File: config.mk
export PLATFORM = asap7
export DESIGN_NAME = mem_access_stage
export DESIGN_NICKNAME = d
export VERILOG_FILES = /design/src/rtl/mem_access_stage.sv
export SDC_FILE = /design/constraint.sdc
export NUM_CORES = 1
export LEC_CHECK = 0
export ABC_AREA = 1
export BUFFER_PORTS_ARGS = -buffer_cell BUFx3_ASAP7_75t_R
export CAP_MARGIN = 10
export CORE_ASPECT_RATIO = 0.6
export CORE_MARGIN = 2.5
export CORE_UTILIZATION = 55
export CORNER = WC
export CTS_CLUSTER_DIAMETER = 20
export DETAILED_ROUTE_END_ITERATION = 8
export GPL_TIMING_DRIVEN = 0
export PLACE_DENSITY = 0.79
export SYNTH_ARGS = -nofsm -noshare
export SYNTH_HDL_FRONTEND = slang
export SYNTH_SLANG_ARGS = --single-unit
File: constraint.sdc
# times in ps, capacitances in fF
create_clock -name clk_i -period 780 [get_ports clk_i]
set_input_delay 78 -clock clk_i [delete_from_list [all_inputs] [get_ports clk_i]]
set_output_delay 78 -clock clk_i [all_outputs]
set_load 0.5 [all_outputs]
File: src/rtl/mem_access_stage.sv
// MEM stage: turns EX/MEM loads/stores into a req/ack bus transaction, stalls the pipe
// meanwhile and registers the MEM/WB outputs. Optional misalignment trap: MISALIGN_TRAP_EN.
module mem_access_stage #(
    parameter int TIMEOUT_CYCLES = 255
) (
    input  logic        clk_i,
    input  logic        rst_i,
    input  logic [1:0]  WB_i,
    input  logic        MemRead_i,
    input  logic        MemWrite_i,
    input  logic [31:0] Address_i,
    input  logic [31:0] Write_data_i,
    input  logic [4:0]  mux3_result_i,
    output logic        mem_req_o,
    output logic        mem_we_o,
    output logic [31:0] mem_addr_o,
    output logic [31:0] mem_wdata_o,
    input  logic        mem_ack_i,
    input  logic [31:0] mem_rdata_i,
    output logic        stall_o,
    output logic [1:0]  WB_o,
    output logic [31:0] ReadData_o,
    output logic [31:0] ALUResult_o,
    output logic [4:0]  RDaddr_o,
    output logic        bus_err_o,
    output logic        misalign_o
);
    typedef enum logic [1:0] {IDLE, WAIT, DONE} state_t;

    localparam logic [15:0] TO_LAST = 16'(TIMEOUT_CYCLES - 1);

    state_t      state_q, state_d;
    logic [15:0] cnt_q, cnt_d;
    logic        we_q, we_d;
    logic [31:0] addr_q, addr_d;
    logic [31:0] wdata_q, wdata_d;
    logic        is_read_q, is_read_d;
    logic [1:0]  cap_wb_q, cap_wb_d;
    logic [4:0]  cap_rd_q, cap_rd_d;
    logic [31:0] cap_alu_q, cap_alu_d;
    logic [31:0] cap_rdata_q, cap_rdata_d;
    logic        err_q, err_d;
    logic [1:0]  wb_q, wb_d;
    logic [31:0] rdata_q, rdata_d;
    logic [31:0] alu_q, alu_d;
    logic [4:0]  rd_q, rd_d;
    logic        stall;
    logic        access;
    logic        trap;

    assign access = MemRead_i | MemWrite_i;

`ifdef MISALIGN_TRAP_EN
    logic misalign_q, misalign_d;
    assign trap       = access && (Address_i[1:0] != 2'b00);
    assign misalign_d = (state_q == IDLE) && trap;

    always_ff @(posedge clk_i or negedge rst_i) begin
        if (!rst_i) misalign_q <= 1'b0;
        else        misalign_q <= misalign_d;
    end
    assign misalign_o = misalign_q;
`else
    assign trap       = 1'b0;
    assign misalign_o = 1'b0;
`endif

    always_comb begin
        state_d     = state_q;
        cnt_d       = cnt_q;
        we_d        = we_q;
        addr_d      = addr_q;
        wdata_d     = wdata_q;
        is_read_d   = is_read_q;
        cap_wb_d    = cap_wb_q;
        cap_rd_d    = cap_rd_q;
        cap_alu_d   = cap_alu_q;
        cap_rdata_d = cap_rdata_q;
        err_d       = 1'b0;
        wb_d        = wb_q;
        rdata_d     = rdata_q;
        alu_d       = alu_q;
        rd_d        = rd_q;
        stall       = 1'b0;
        case (state_q)
            IDLE: begin
                if (access && !trap) begin
                    // Latch the whole request now; EX/MEM stays frozen but the bus sees flops.
                    stall       = 1'b1;
                    state_d     = WAIT;
                    cnt_d       = '0;
                    we_d        = MemWrite_i;
                    addr_d      = {Address_i[31:2], 2'b00};
                    wdata_d     = Write_data_i;
                    is_read_d   = ~MemWrite_i;
                    cap_wb_d    = WB_i;
                    cap_rd_d    = mux3_result_i;
                    cap_alu_d   = Address_i;
                    cap_rdata_d = '0;
                    wb_d        = 2'b00;
                end else begin
                    wb_d    = trap ? 2'b00 : WB_i;
                    alu_d   = Address_i;
                    rd_d    = mux3_result_i;
                    rdata_d = '0;
                end
            end
            WAIT: begin
                stall = 1'b1;
                wb_d  = 2'b00;
                if (mem_ack_i) begin
                    cap_rdata_d = is_read_q ? mem_rdata_i : '0;
                    state_d     = DONE;
                end else if (cnt_q == TO_LAST) begin
                    err_d   = 1'b1;
                    state_d = DONE;
                end else begin
                    cnt_d = cnt_q + 16'd1;
                end
            end
            DONE: begin
                // Pipe is released this cycle, so the held instruction retires exactly once.
                state_d = IDLE;
                wb_d    = err_q ? 2'b00 : cap_wb_q;
                rdata_d = err_q ? '0 : cap_rdata_q;
                alu_d   = cap_alu_q;
                rd_d    = cap_rd_q;
            end
            default: state_d = IDLE;
        endcase
    end

    always_ff @(posedge clk_i or negedge rst_i) begin
        if (!rst_i) begin
            state_q     <= IDLE;
            cnt_q       <= '0;
            we_q        <= 1'b0;
            addr_q      <= '0;
            wdata_q     <= '0;
            is_read_q   <= 1'b0;
            cap_wb_q    <= '0;
            cap_rd_q    <= '0;
            cap_alu_q   <= '0;
            cap_rdata_q <= '0;
            err_q       <= 1'b0;
            wb_q        <= '0;
            rdata_q     <= '0;
            alu_q       <= '0;
            rd_q        <= '0;
        end else begin
            state_q     <= state_d;
            cnt_q       <= cnt_d;
            we_q        <= we_d;
            addr_q      <= addr_d;
            wdata_q     <= wdata_d;
            is_read_q   <= is_read_d;
            cap_wb_q    <= cap_wb_d;
            cap_rd_q    <= cap_rd_d;
            cap_alu_q   <= cap_alu_d;
            cap_rdata_q <= cap_rdata_d;
            err_q       <= err_d;
            wb_q        <= wb_d;
            rdata_q     <= rdata_d;
            alu_q       <= alu_d;
            rd_q        <= rd_d;
        end
    end

    // Stall is combinational from the inputs, so gate it with reset to keep outputs at 0.
    assign stall_o     = stall & rst_i;
    assign mem_req_o   = (state_q == WAIT);
    assign mem_we_o    = we_q;
    assign mem_addr_o  = addr_q;
    assign mem_wdata_o = wdata_q;
    assign bus_err_o   = err_q;
    assign WB_o        = wb_q;
    assign ReadData_o  = rdata_q;
    assign ALUResult_o = alu_q;
    assign RDaddr_o    = rd_q;
endmodule

Word level (Yosys, flattened, before mapping)
Cells that the tools add are included.
Widths: inputs -> output; s select.
{ "op_classes": {"add_sub_neg": 1, "eq_ne": 9, "n_mux": 27, "n_bitwise": 3, "reduce_logical": 9} }
{ "ops": {"columns": ["cell", "n"], "rows": [
  ["$mux 32", 6],
  ["$pmux 32 s2", 3],
  ["$mux 16", 3],
  ["$pmux 16 s2", 1],
  ["$add 16x1->16 const B", 1],
  ["$eq 16x8->1 const B", 1],
  ["$mux 2", 5],
  ["$pmux 5 s2", 1],
  ["$ne 2x2->1 const B", 4],
  ["$pmux 2 s3", 1],
  ["$reduce_and 2->1", 3],
  ["$mux 5", 1],
  ["$mux 1", 4],
  ["$pmux 2 s2", 1],
  ["$reduce_and 4->1", 1],
  ["$reduce_bool 2->1", 2],
  ["$ne 3x1->1 const B", 1],
  ["$reduce_and 3->1", 1],
  ["$reduce_bool 3->1", 1],
  ["$eq 2x1->1 const B", 1],
  ["$eq 2x2->1 const B", 1],
  ["$logic_not 2->1", 1],
  ["$ne 2x1->1 const B", 1],
  ["$pmux 1 s2", 1],
  ["other kinds (3)", 3]
]} }
{ "totals": {"register_bits": 225, "inputBits": 108, "output_inout_bits": 140, "word_cells": 64} }

Depth between registers and ports, before layout
Gate-level depths: netlist (run 1).
{ "logic_depth": {"ltp_word": 4, "ltp_mapped": 9, "mapped_depth_nobuf": 8} }

Worst setup path after synthesis (run 1)
No wires, ideal clock.
{ "synth_timing": {"path_kind": "reg2out", "startpoint": "register state_q[0]", "endpoint": "output port stall_o", "t_arrival_ps": 354.1, "t_required_ps": 702.0, "slack_ps": 347.9, "stages_incl_launch_ff": 7, "path_buffers": 2, "cell_sequence": "DFFASRHQNx1 NAND2x1 AO21x1 INVx1 BUFx3 BUFx3 OA21x2"} }
{ "synth_between": {"elab_chain_len": 3, "elab_cells_between_ends": 4, "cone_classes": "1 x eq/ne; 1 x mux; 1 x bitwise; 1 x reduce/logical"} }
{ "synth_lines": {"columns": ["item", "line_no", "source"], "rows": [
  ["start, declared", "32", "state_t state_q, state_d;"],
  ["start signal, assigned", "151", "state_q <= state_d;"],
  ["$eq 2x1->1 / $logic_not 2->1 (equally long branches)", "85", "case (state_q)"],
  ["$pmux 1 s2 (*)", "85", null],
  ["$and 1x1->1 (*)", "170", "assign stall_o = stall & rst_i;"],
  ["end, declared", "20", "output logic stall_o,"]
]} }
Every way passes the cells marked *; elsewhere a longest branch is shown, timed or not.

Final worst setup path (run 1)
Ends and elaborated chain as after synthesis.

==> results of run 1 <==
==> worst max path at each step <==
stage | start | end | cells after the start
after global placement | rst_i | stall_o | 3
after global routing | state_q[0] | stall_o | 7
after floorplan | state_q[0] | stall_o | 6
after CTS | state_q[0] | stall_o | 7
final | state_q[0] | stall_o | 7
after detailed placement | state_q[0] | stall_o | 7
==> layout by cell type (no fill, tap or decap), types with 5 or more instances in the layout <==
cell,n
AND2x2,67
AND3x1,9
AO21x1,110
AO32x1,32
AOI211x1,37
AOI21x1,14
BUFx10,23
BUFx2,260
BUFx3,260
BUFx4f,10
BUFx6f,6
DFFASRHQNx1,195
INVx1,223
NAND2x1,101
NAND2x2,6
NAND3x1,7
NOR2x1,76
OA21x2,5
OAI21x1,18
OR3x1,32
TIEHIx1,195
==> report_power, final <==
| group | internal (mW) | switching, mW |
|---|---|---|
| sequential | 0.339 | 0.0376 |
| clock | 0.107 | 0.0824 |
| combinational | 0.296 | 0.288 |
| total | 0.742 | 0.408 |
==> per-stage QoR <==
stage / instance area [µm²] / hold slack (ps) / instances / setup slack (ps) / total power [mW]
final: 199 / 7.04 / 1811 / 137 / 1.15
after global routing: 199 / 0.0715 / 1811 / 110 / 1.19
after CTS: 197 / 0.0629 / 1778 / 128 / 1.15
after detailed placement: 181 / 85.4 / 1611 / 270 / 0.950
after global placement: 180 / 84.1 / 1609 / 52.7 / 0.943
after floorplan: 156 / 49.8 / 1273 / 348 / 0.755
==> critical path, delay by kind of cell, from the launching register on <==
family,cells,cell delay (ps)
compound gates,2,87
flops,1,132
buf+inv,4,171
simple gates,1,43
==> layer usage <==
metal | track usage | part of all wire | vias to the layer above
M1 | - | - | 4325
M7 | 0 | 0 | -
M3 | 0.204 | 0.48 | 856
M6 | 0 | 0 | 0
M2 | 0.215 | 0.33 | 6268
M4 | 0.0420 | 0.12 | 228
M5 | 0.0404 | 0.066 | 2
==> flip-flops by register name, summed over array words and instances (netlist names) <==
register / flops
ALUResult_o: 32
ReadData_o: 32
cap_alu_q: 32
cap_rdata_q: 32
mem_wdata_o: 32
cnt_q: 16
RDaddr_o: 5
cap_rd_q: 5
WB_o: 2
cap_wb_q: 2
state_q: 2
bus_err_o: 1
is_read_q: 1
mem_we_o: 1
==> cells by family (layout without fill, tap and decap cells) <==
kind of cell,after synthesis,count (layout)
xor+xnor,3,3
simple gates,307,307
buf+inv,352,798
flops,195,195
other cells,2,198
compound gates,218,218
==> final cells by class <==
| class | count | area share |
|---|---|---|
| inverters | 227 | 0.0504 |
| multi-input cells | 528 | 0.266 |
| flip-flops and latches | 195 | 0.371 |
| clock buffers | 28 | 0.0259 |
| well taps | 92 | 0.0135 |
| tie cells | 198 | 0.0435 |
| repair buffers | 414 | 0.174 |
| clock inverters | 4 | 0.00176 |
| plain buffers | 125 | 0.0533 |
==> results.md, run 1 <==
* Post-route ant nets at 0
* Ys flop type: DFFASRHQNx1
* Initial Util at 0.564
* Avg Cell Area, Syn at roughly 0.14 µm²
* FMAX at ~1600 MHz
* Yosys warning total at 1
* Overall routing resource usage at 0.102
* Crit-path max cell delay at 132 ps
* GPL Wtd Cong at between 0.5 and 0.6
* WL M4 at 491 µm
* Worst vdd ir at 3.04 mV
* Synth area leader: DFFASRHQNx1
* ANT cells at 0
* Post-Route WL at 4.02 mm
* Area delta synth->final at 34.9%
* DRT M2 WL at between 1 and 1.5 mm
* 1st-iter DRT viols at between 200 and 300
* Max FO, Critical Path at 10
* M3 WL at 1.94 mm
* Combinational family with the most area after synthesis: simple AND/OR/NAND/NOR gates
* Synth Instances at approximately 1.1k
* HPWL after detailed placement at between 2 and 3 mm
* Final slew viol count at 0
* Cells on worst reg2reg path at 8
* Post-layout nets at approximately 1.8k
* Critical path cell sequence: NAND2x1 > AO21x1 > INVx1 > BUFx3 > BUFx3 > OA21x2 > BUFx3
* Crit Reg-Reg Startpoint: cnt_q[9]
* Chip width at around 26 µm
* CP Launch Type: flop
* Worst Skew at slightly above 8 ps
* Post-synthesis adder-cell area fraction at 0
* Max-slew headroom at 0.552
* Fin crit share at 0.824
* Yosys reg bits at 195
* Sequential fraction of the synthesis area at 0.501
* Worst slew pin tran at 143 ps
* Num CTS Buffers at 17
* Simple logic cell fraction of the synthesized area at 0.191
* Synth top cells by count: INVx1, DFFASRHQNx1, AO21x1
* Post-synthesis cell area at about 150 µm²
* Vias after detailed routing at about 12k
* Worst Path Required at 702 ps
* Die area at ~460 µm²
* First-pass GRT wire length at between 5 and 6 mm
* # rows at 46
* Top cell by count, worst path: BUFx3
* Area occupied by multi-input gates at approximately 53 µm²
* Critical path class: flop to output pin
* Clock sinks at approximately 200
* Leakage dissipation at between 2000 and 2500 nW
* DRC at 0
* Hold worst-path end: cap_alu_q[4]
* Synth area leaders: DFFASRHQNx1, INVx1, AO21x1
* Number of global-route vias before repair at between 10k and 15k
* Synth unique cells at 32
* Final Util at 0.761
* RR Endpoint: cnt_q[14]
* Tmin final at between 600 and 700 ps
* CTS clock-pin slew for the worst setup and hold paths at between 20 and 30 ps
* HP Start: Address_i[4]
* Clock Tree Buf Depth at 2
* Setup-failing EPs final at 0
* CP Data Arrival Time at around 560 ps
* Worst skew pair latency at 130 ps
* Share of the synthesized area in the top cell type at 0.501
* Cell with the most instances after synthesis: INVx1
* Register area at between 70 and 80 µm²
* Global route overflow at 0
* Hold Vio Cnt, Final at 0
* CTS Root Cell: BUFx4
* Port Buffers at 244
* Fill count at 1262
* Num ports at 248
* Vias per std cell at 6.45
* Hold path cells at 3
* Setup bufs post-CTS at 0
* R2R Setup Slk at approximately 330 ps
* Post-synth ARST share at 1.00
* Number of H-tree levels at 4
* Average wire per cell in the routed design at approximately 2.2 µm
* Proportion of layout cells with a drive suffix above 1 at 0.385
* Final TNS setup at 0 ps
* Hold Crit Class: input pin to flop
* Xor and xnor area share after synthesis at 0.00326
* PwrDens at just under 6000 nW/µm²
* Hold buffers post-CTS at 135
* Element type at the critical path end: output pin
* Outcome: complete, no violations
* Drt pass-1 iters at 4
* CTS tree: built
* CP max stage cell: DFFASRHQNx1
* Post-synthesis compound-gate area fraction at 0.165
* RSZ-0062 raised after global routing: no
* Total of max-cap violations at 0
* DIE HEIGHT at ~18 µm
* Core Box Area at ~260 µm²
* Largest net degree at the start of global routing at 87
Power figures use the tool's default switching activity.
==> run 2, diff against run 1 <==
--- a/config.mk
+++ b/config.mk
@@ -5,7 +5,7 @@
 export SDC_FILE = /design/constraint.sdc
 export NUM_CORES = 1
 export LEC_CHECK = 0
-export ABC_AREA = 1
+export ABC_AREA = 0
 export BUFFER_PORTS_ARGS = -buffer_cell BUFx3_ASAP7_75t_R
 export CAP_MARGIN = 10
 export CORE_ASPECT_RATIO = 0.6
@@ -15,7 +15,7 @@
 export CTS_CLUSTER_DIAMETER = 20
 export DETAILED_ROUTE_END_ITERATION = 8
 export GPL_TIMING_DRIVEN = 0
-export PLACE_DENSITY = 0.79
+export PLACE_DENSITY = 0.8
 export SYNTH_ARGS = -nofsm -noshare
 export SYNTH_HDL_FRONTEND = slang
 export SYNTH_SLANG_ARGS = --single-unit
==> constraint.sdc (replaced) <==
# times in ps, capacitances in fF
create_clock -name clk_i -period 600 [get_ports clk_i]
set_input_delay 60 -clock clk_i [delete_from_list [all_inputs] [get_ports clk_i]]
set_output_delay 60 -clock clk_i [all_outputs]
set_load 0.5 [all_outputs]
==> results.md, run 2 <==
* Outcome: complete, no violations
* Crit-path max cell delay at between 80 and 90 ps
* Average wire per cell in the routed design at around 2.2 µm
* CP Data Arrival Time at roughly 500 ps
* Clock Tree Buf Depth at 2
* Worst Skew at 8.22 ps
* M3 WL at approximately 1.7 mm
* Total of max-cap violations at 0
* Cell with the most instances after synthesis: DFFASRHQNx1
* CP delay by family, top: buffers and inverters
* Critical path cell sequence: BUFx4f > AND2x2 > OA21x2 > BUFx2 > OA21x2 > BUFx3
* Largest net degree at the start of global routing at between 80 and 90
* Synth area leaders: DFFASRHQNx1, AO21x1, INVx1
* HPWL after detailed placement at 2.66 mm
* FMAX at between 1500 and 2000 MHz
* Synth unique cells at 35
* # rows at 43
* Global route overflow at 0
* Number of H-tree levels at 4
* Initial Util at 0.575
* Num CTS Buffers at 17
* Ys flop type: DFFASRHQNx1
* Port Buffers at 244
* Overall routing resource usage at 0.100
* Vias after detailed routing at 10.6k
* CP max stage cell: DFFASRHQNx1
* First-pass GRT wire length at about 5.5 mm
* Proportion of layout cells with a drive suffix above 1 at 0.410
* Worst slew pin tran at 160 ps
* Final TNS setup at 0 ps
* Chip width at ~25 µm
* Area delta synth->final at 36.3%
* CTS clock-pin slew for the worst setup and hold paths at ~26 ps
* DIE HEIGHT at between 15 and 20 µm
* Worst skew pair latency at roughly 130 ps
* Synth Instances at roughly 900
* Num ports at 248
* Worst vdd ir at about 4.4 mV
* DRT M2 WL at ~1.2 mm
* WL M4 at about 500 µm
* Drt pass-1 iters at 4
* Post-layout nets at 1626
* Post-Route WL at about 3.6 mm
* Setup-failing EPs final at 0
* Post-synth ARST share at 1.00
* CP Launch Type: flop
* Synth area leader: DFFASRHQNx1
* Core Box Area at approximately 230 µm²
* Worst Path Required at about 540 ps
* Clock sinks at around 200
* Worst setup margin at ~38 ps
* 1st-iter DRT viols at 289
* Max-slew headroom at 0.501
* Share of the synthesized area in the top cell type at 0.553
* Die area at approximately 430 µm²
* Hold Vio Cnt, Final at 0
* GPL Wtd Cong at between 0.5 and 0.6
* Synth top cells by count: DFFASRHQNx1, INVx1, AO21x1
* Post-route ant nets at 0
* RSZ-0062 raised after global routing: no
* Tmin final at between 500 and 600 ps
* Avg Cell Area, Syn at ~0.15 µm²
* Element type at the critical path end: output pin
* CTS Root Cell: BUFx4
* Critical path class: flop to output pin
* Sequential fraction of the synthesis area at 0.553
* Max FO, Critical Path at 19
* ANT cells at 0
* Vias per std cell at approximately 6.6
* Yosys reg bits at roughly 200
* Leakage dissipation at 1910 nW
* Final Util at 0.783
* Final slew viol count at 0
* Number of global-route vias before repair at slightly below 10k
* DRC at 0
* Hold Crit Class: input pin to asynchronous set/reset pin
* Yosys warning total at 1
* Most common cell after layout, fill and taps aside: BUFx3
* Fin crit share at 0.937
* Worst slack, placed at around 130 ps
* CTS tree: built
* PwrDens at 8130 nW/µm²
* Top cell by count, worst path: OA21x2
* CP bufs+invs at 3
* Most frequent cells in the layout: BUFx3, BUFx2, DFFASRHQNx1, TIEHIx1, INVx1
* Post-synthesis cell area at ~130 µm²
-- run 2: cell count changes after synthesis, sizes merged, moves of 20 or more --
cell / change
NOR2: -66
NAND2: -65
AO32: -31
AOI21: +29
BUF: -38
OAI22: +32
AND3: +28
AOI211: -37
OR3: -20
INV: -37
OA211: +41
-- run 2: kinds of logic after synthesis --
family	synth area share
and+or+nand+nor	0.131
buffers and inverters	0.112
other	0.000655
xor gates and xnor gates	0.00120
DFF	0.553
AOI/OAI and AO/OA	0.202
-- run 2: worst paths after layout --
path / from / end / slack [ps] / cells past startpoint
hold / removal: rst_i / ReadData_o[12] / 5 / 4
max in group asynchronous: rst_i / cap_alu_q[2] / 424 / 5
min in group clk_i: mem_rdata_i[31] / cap_rdata_q[31] / 7 / 4
setup reg to reg: state_q[0] / cap_rdata_q[26] / 114 / 7
hold reg to reg: cap_rdata_q[3] / ReadData_o[3] / 75 / 1
setup / recovery: state_q[0] / stall_o / 38 / 6
-- run 2: layout make-up --
| type | instances | area, µm² |
|---|---|---|
| fillers | 1137 | 50.5 |
| inverters | 190 | 8.33 |
| repair buffers | 383 | 32.4 |
| clock inverters | 6 | 0.525 |
| multi-input cells | 447 | 44.7 |
| well taps | 86 | 2.51 |
| flip-flops and latches | 195 | 73.9 |
| clock buffers | 25 | 4.52 |
| plain buffers | 86 | 6.53 |
| tie cells | 198 | 8.66 |
-- run 2: report_power, final --
part | internal, mW | leakage (nW) | total [mW] | switching (mW)
sequential | 0.460 | 428 | 0.539 | 0.0788
clock | 0.123 | 99.2 | 0.230 | 0.106
combinational | 0.361 | 1380 | 0.711 | 0.349
total | 0.944 | 1910 | 1.48 | 0.534
-- run 2: worst reg2reg max path, stage by stage, from the launching register on --
cell         delay, ps
DFFASRHQNx1         91
BUFx4f              44
AND2x2              41
OA21x2              35
BUFx2               72
AOI21x1             61
BUFx2               66
AO21x1              43
-- run 2: through the flow --
| stage | hold slack, ps | instances | total power [mW] | cell area (µm²) |
|---|---|---|---|---|
| after floorplan | 31.8 | 1117 | 0.987 | 142 |
| after global placement | 81.7 | 1447 | 1.23 | 166 |
| after detailed placement | 68.2 | 1449 | 1.24 | 167 |
| after CTS | 0.0190 | 1605 | 1.48 | 181 |
| after global routing | 0.379 | 1616 | 1.54 | 182 |
| final | 5.27 | 1616 | 1.48 | 182 |
-- run 2: per-layer routing --
layer / part of all wire / vias up / GRT usage
M1: - / 3908 / -
M2: 0.33 / 5631 / 0.221
M3: 0.47 / 930 / 0.195
M4: 0.14 / 180 / 0.0409
M5: 0.061 / 0 / 0.0343
M6: 0 / 0 / 0
M7: 0 / - / 0
-- run 2: timing repair --
item / 4_1_cts / 5_1_grt
setup buffers: 1 / 0
gates cloned: 0 / 0
hold buffers: 124 / 12
setup endpoints to repair: 1 / 1
hold endpoints to repair: 215 / 12
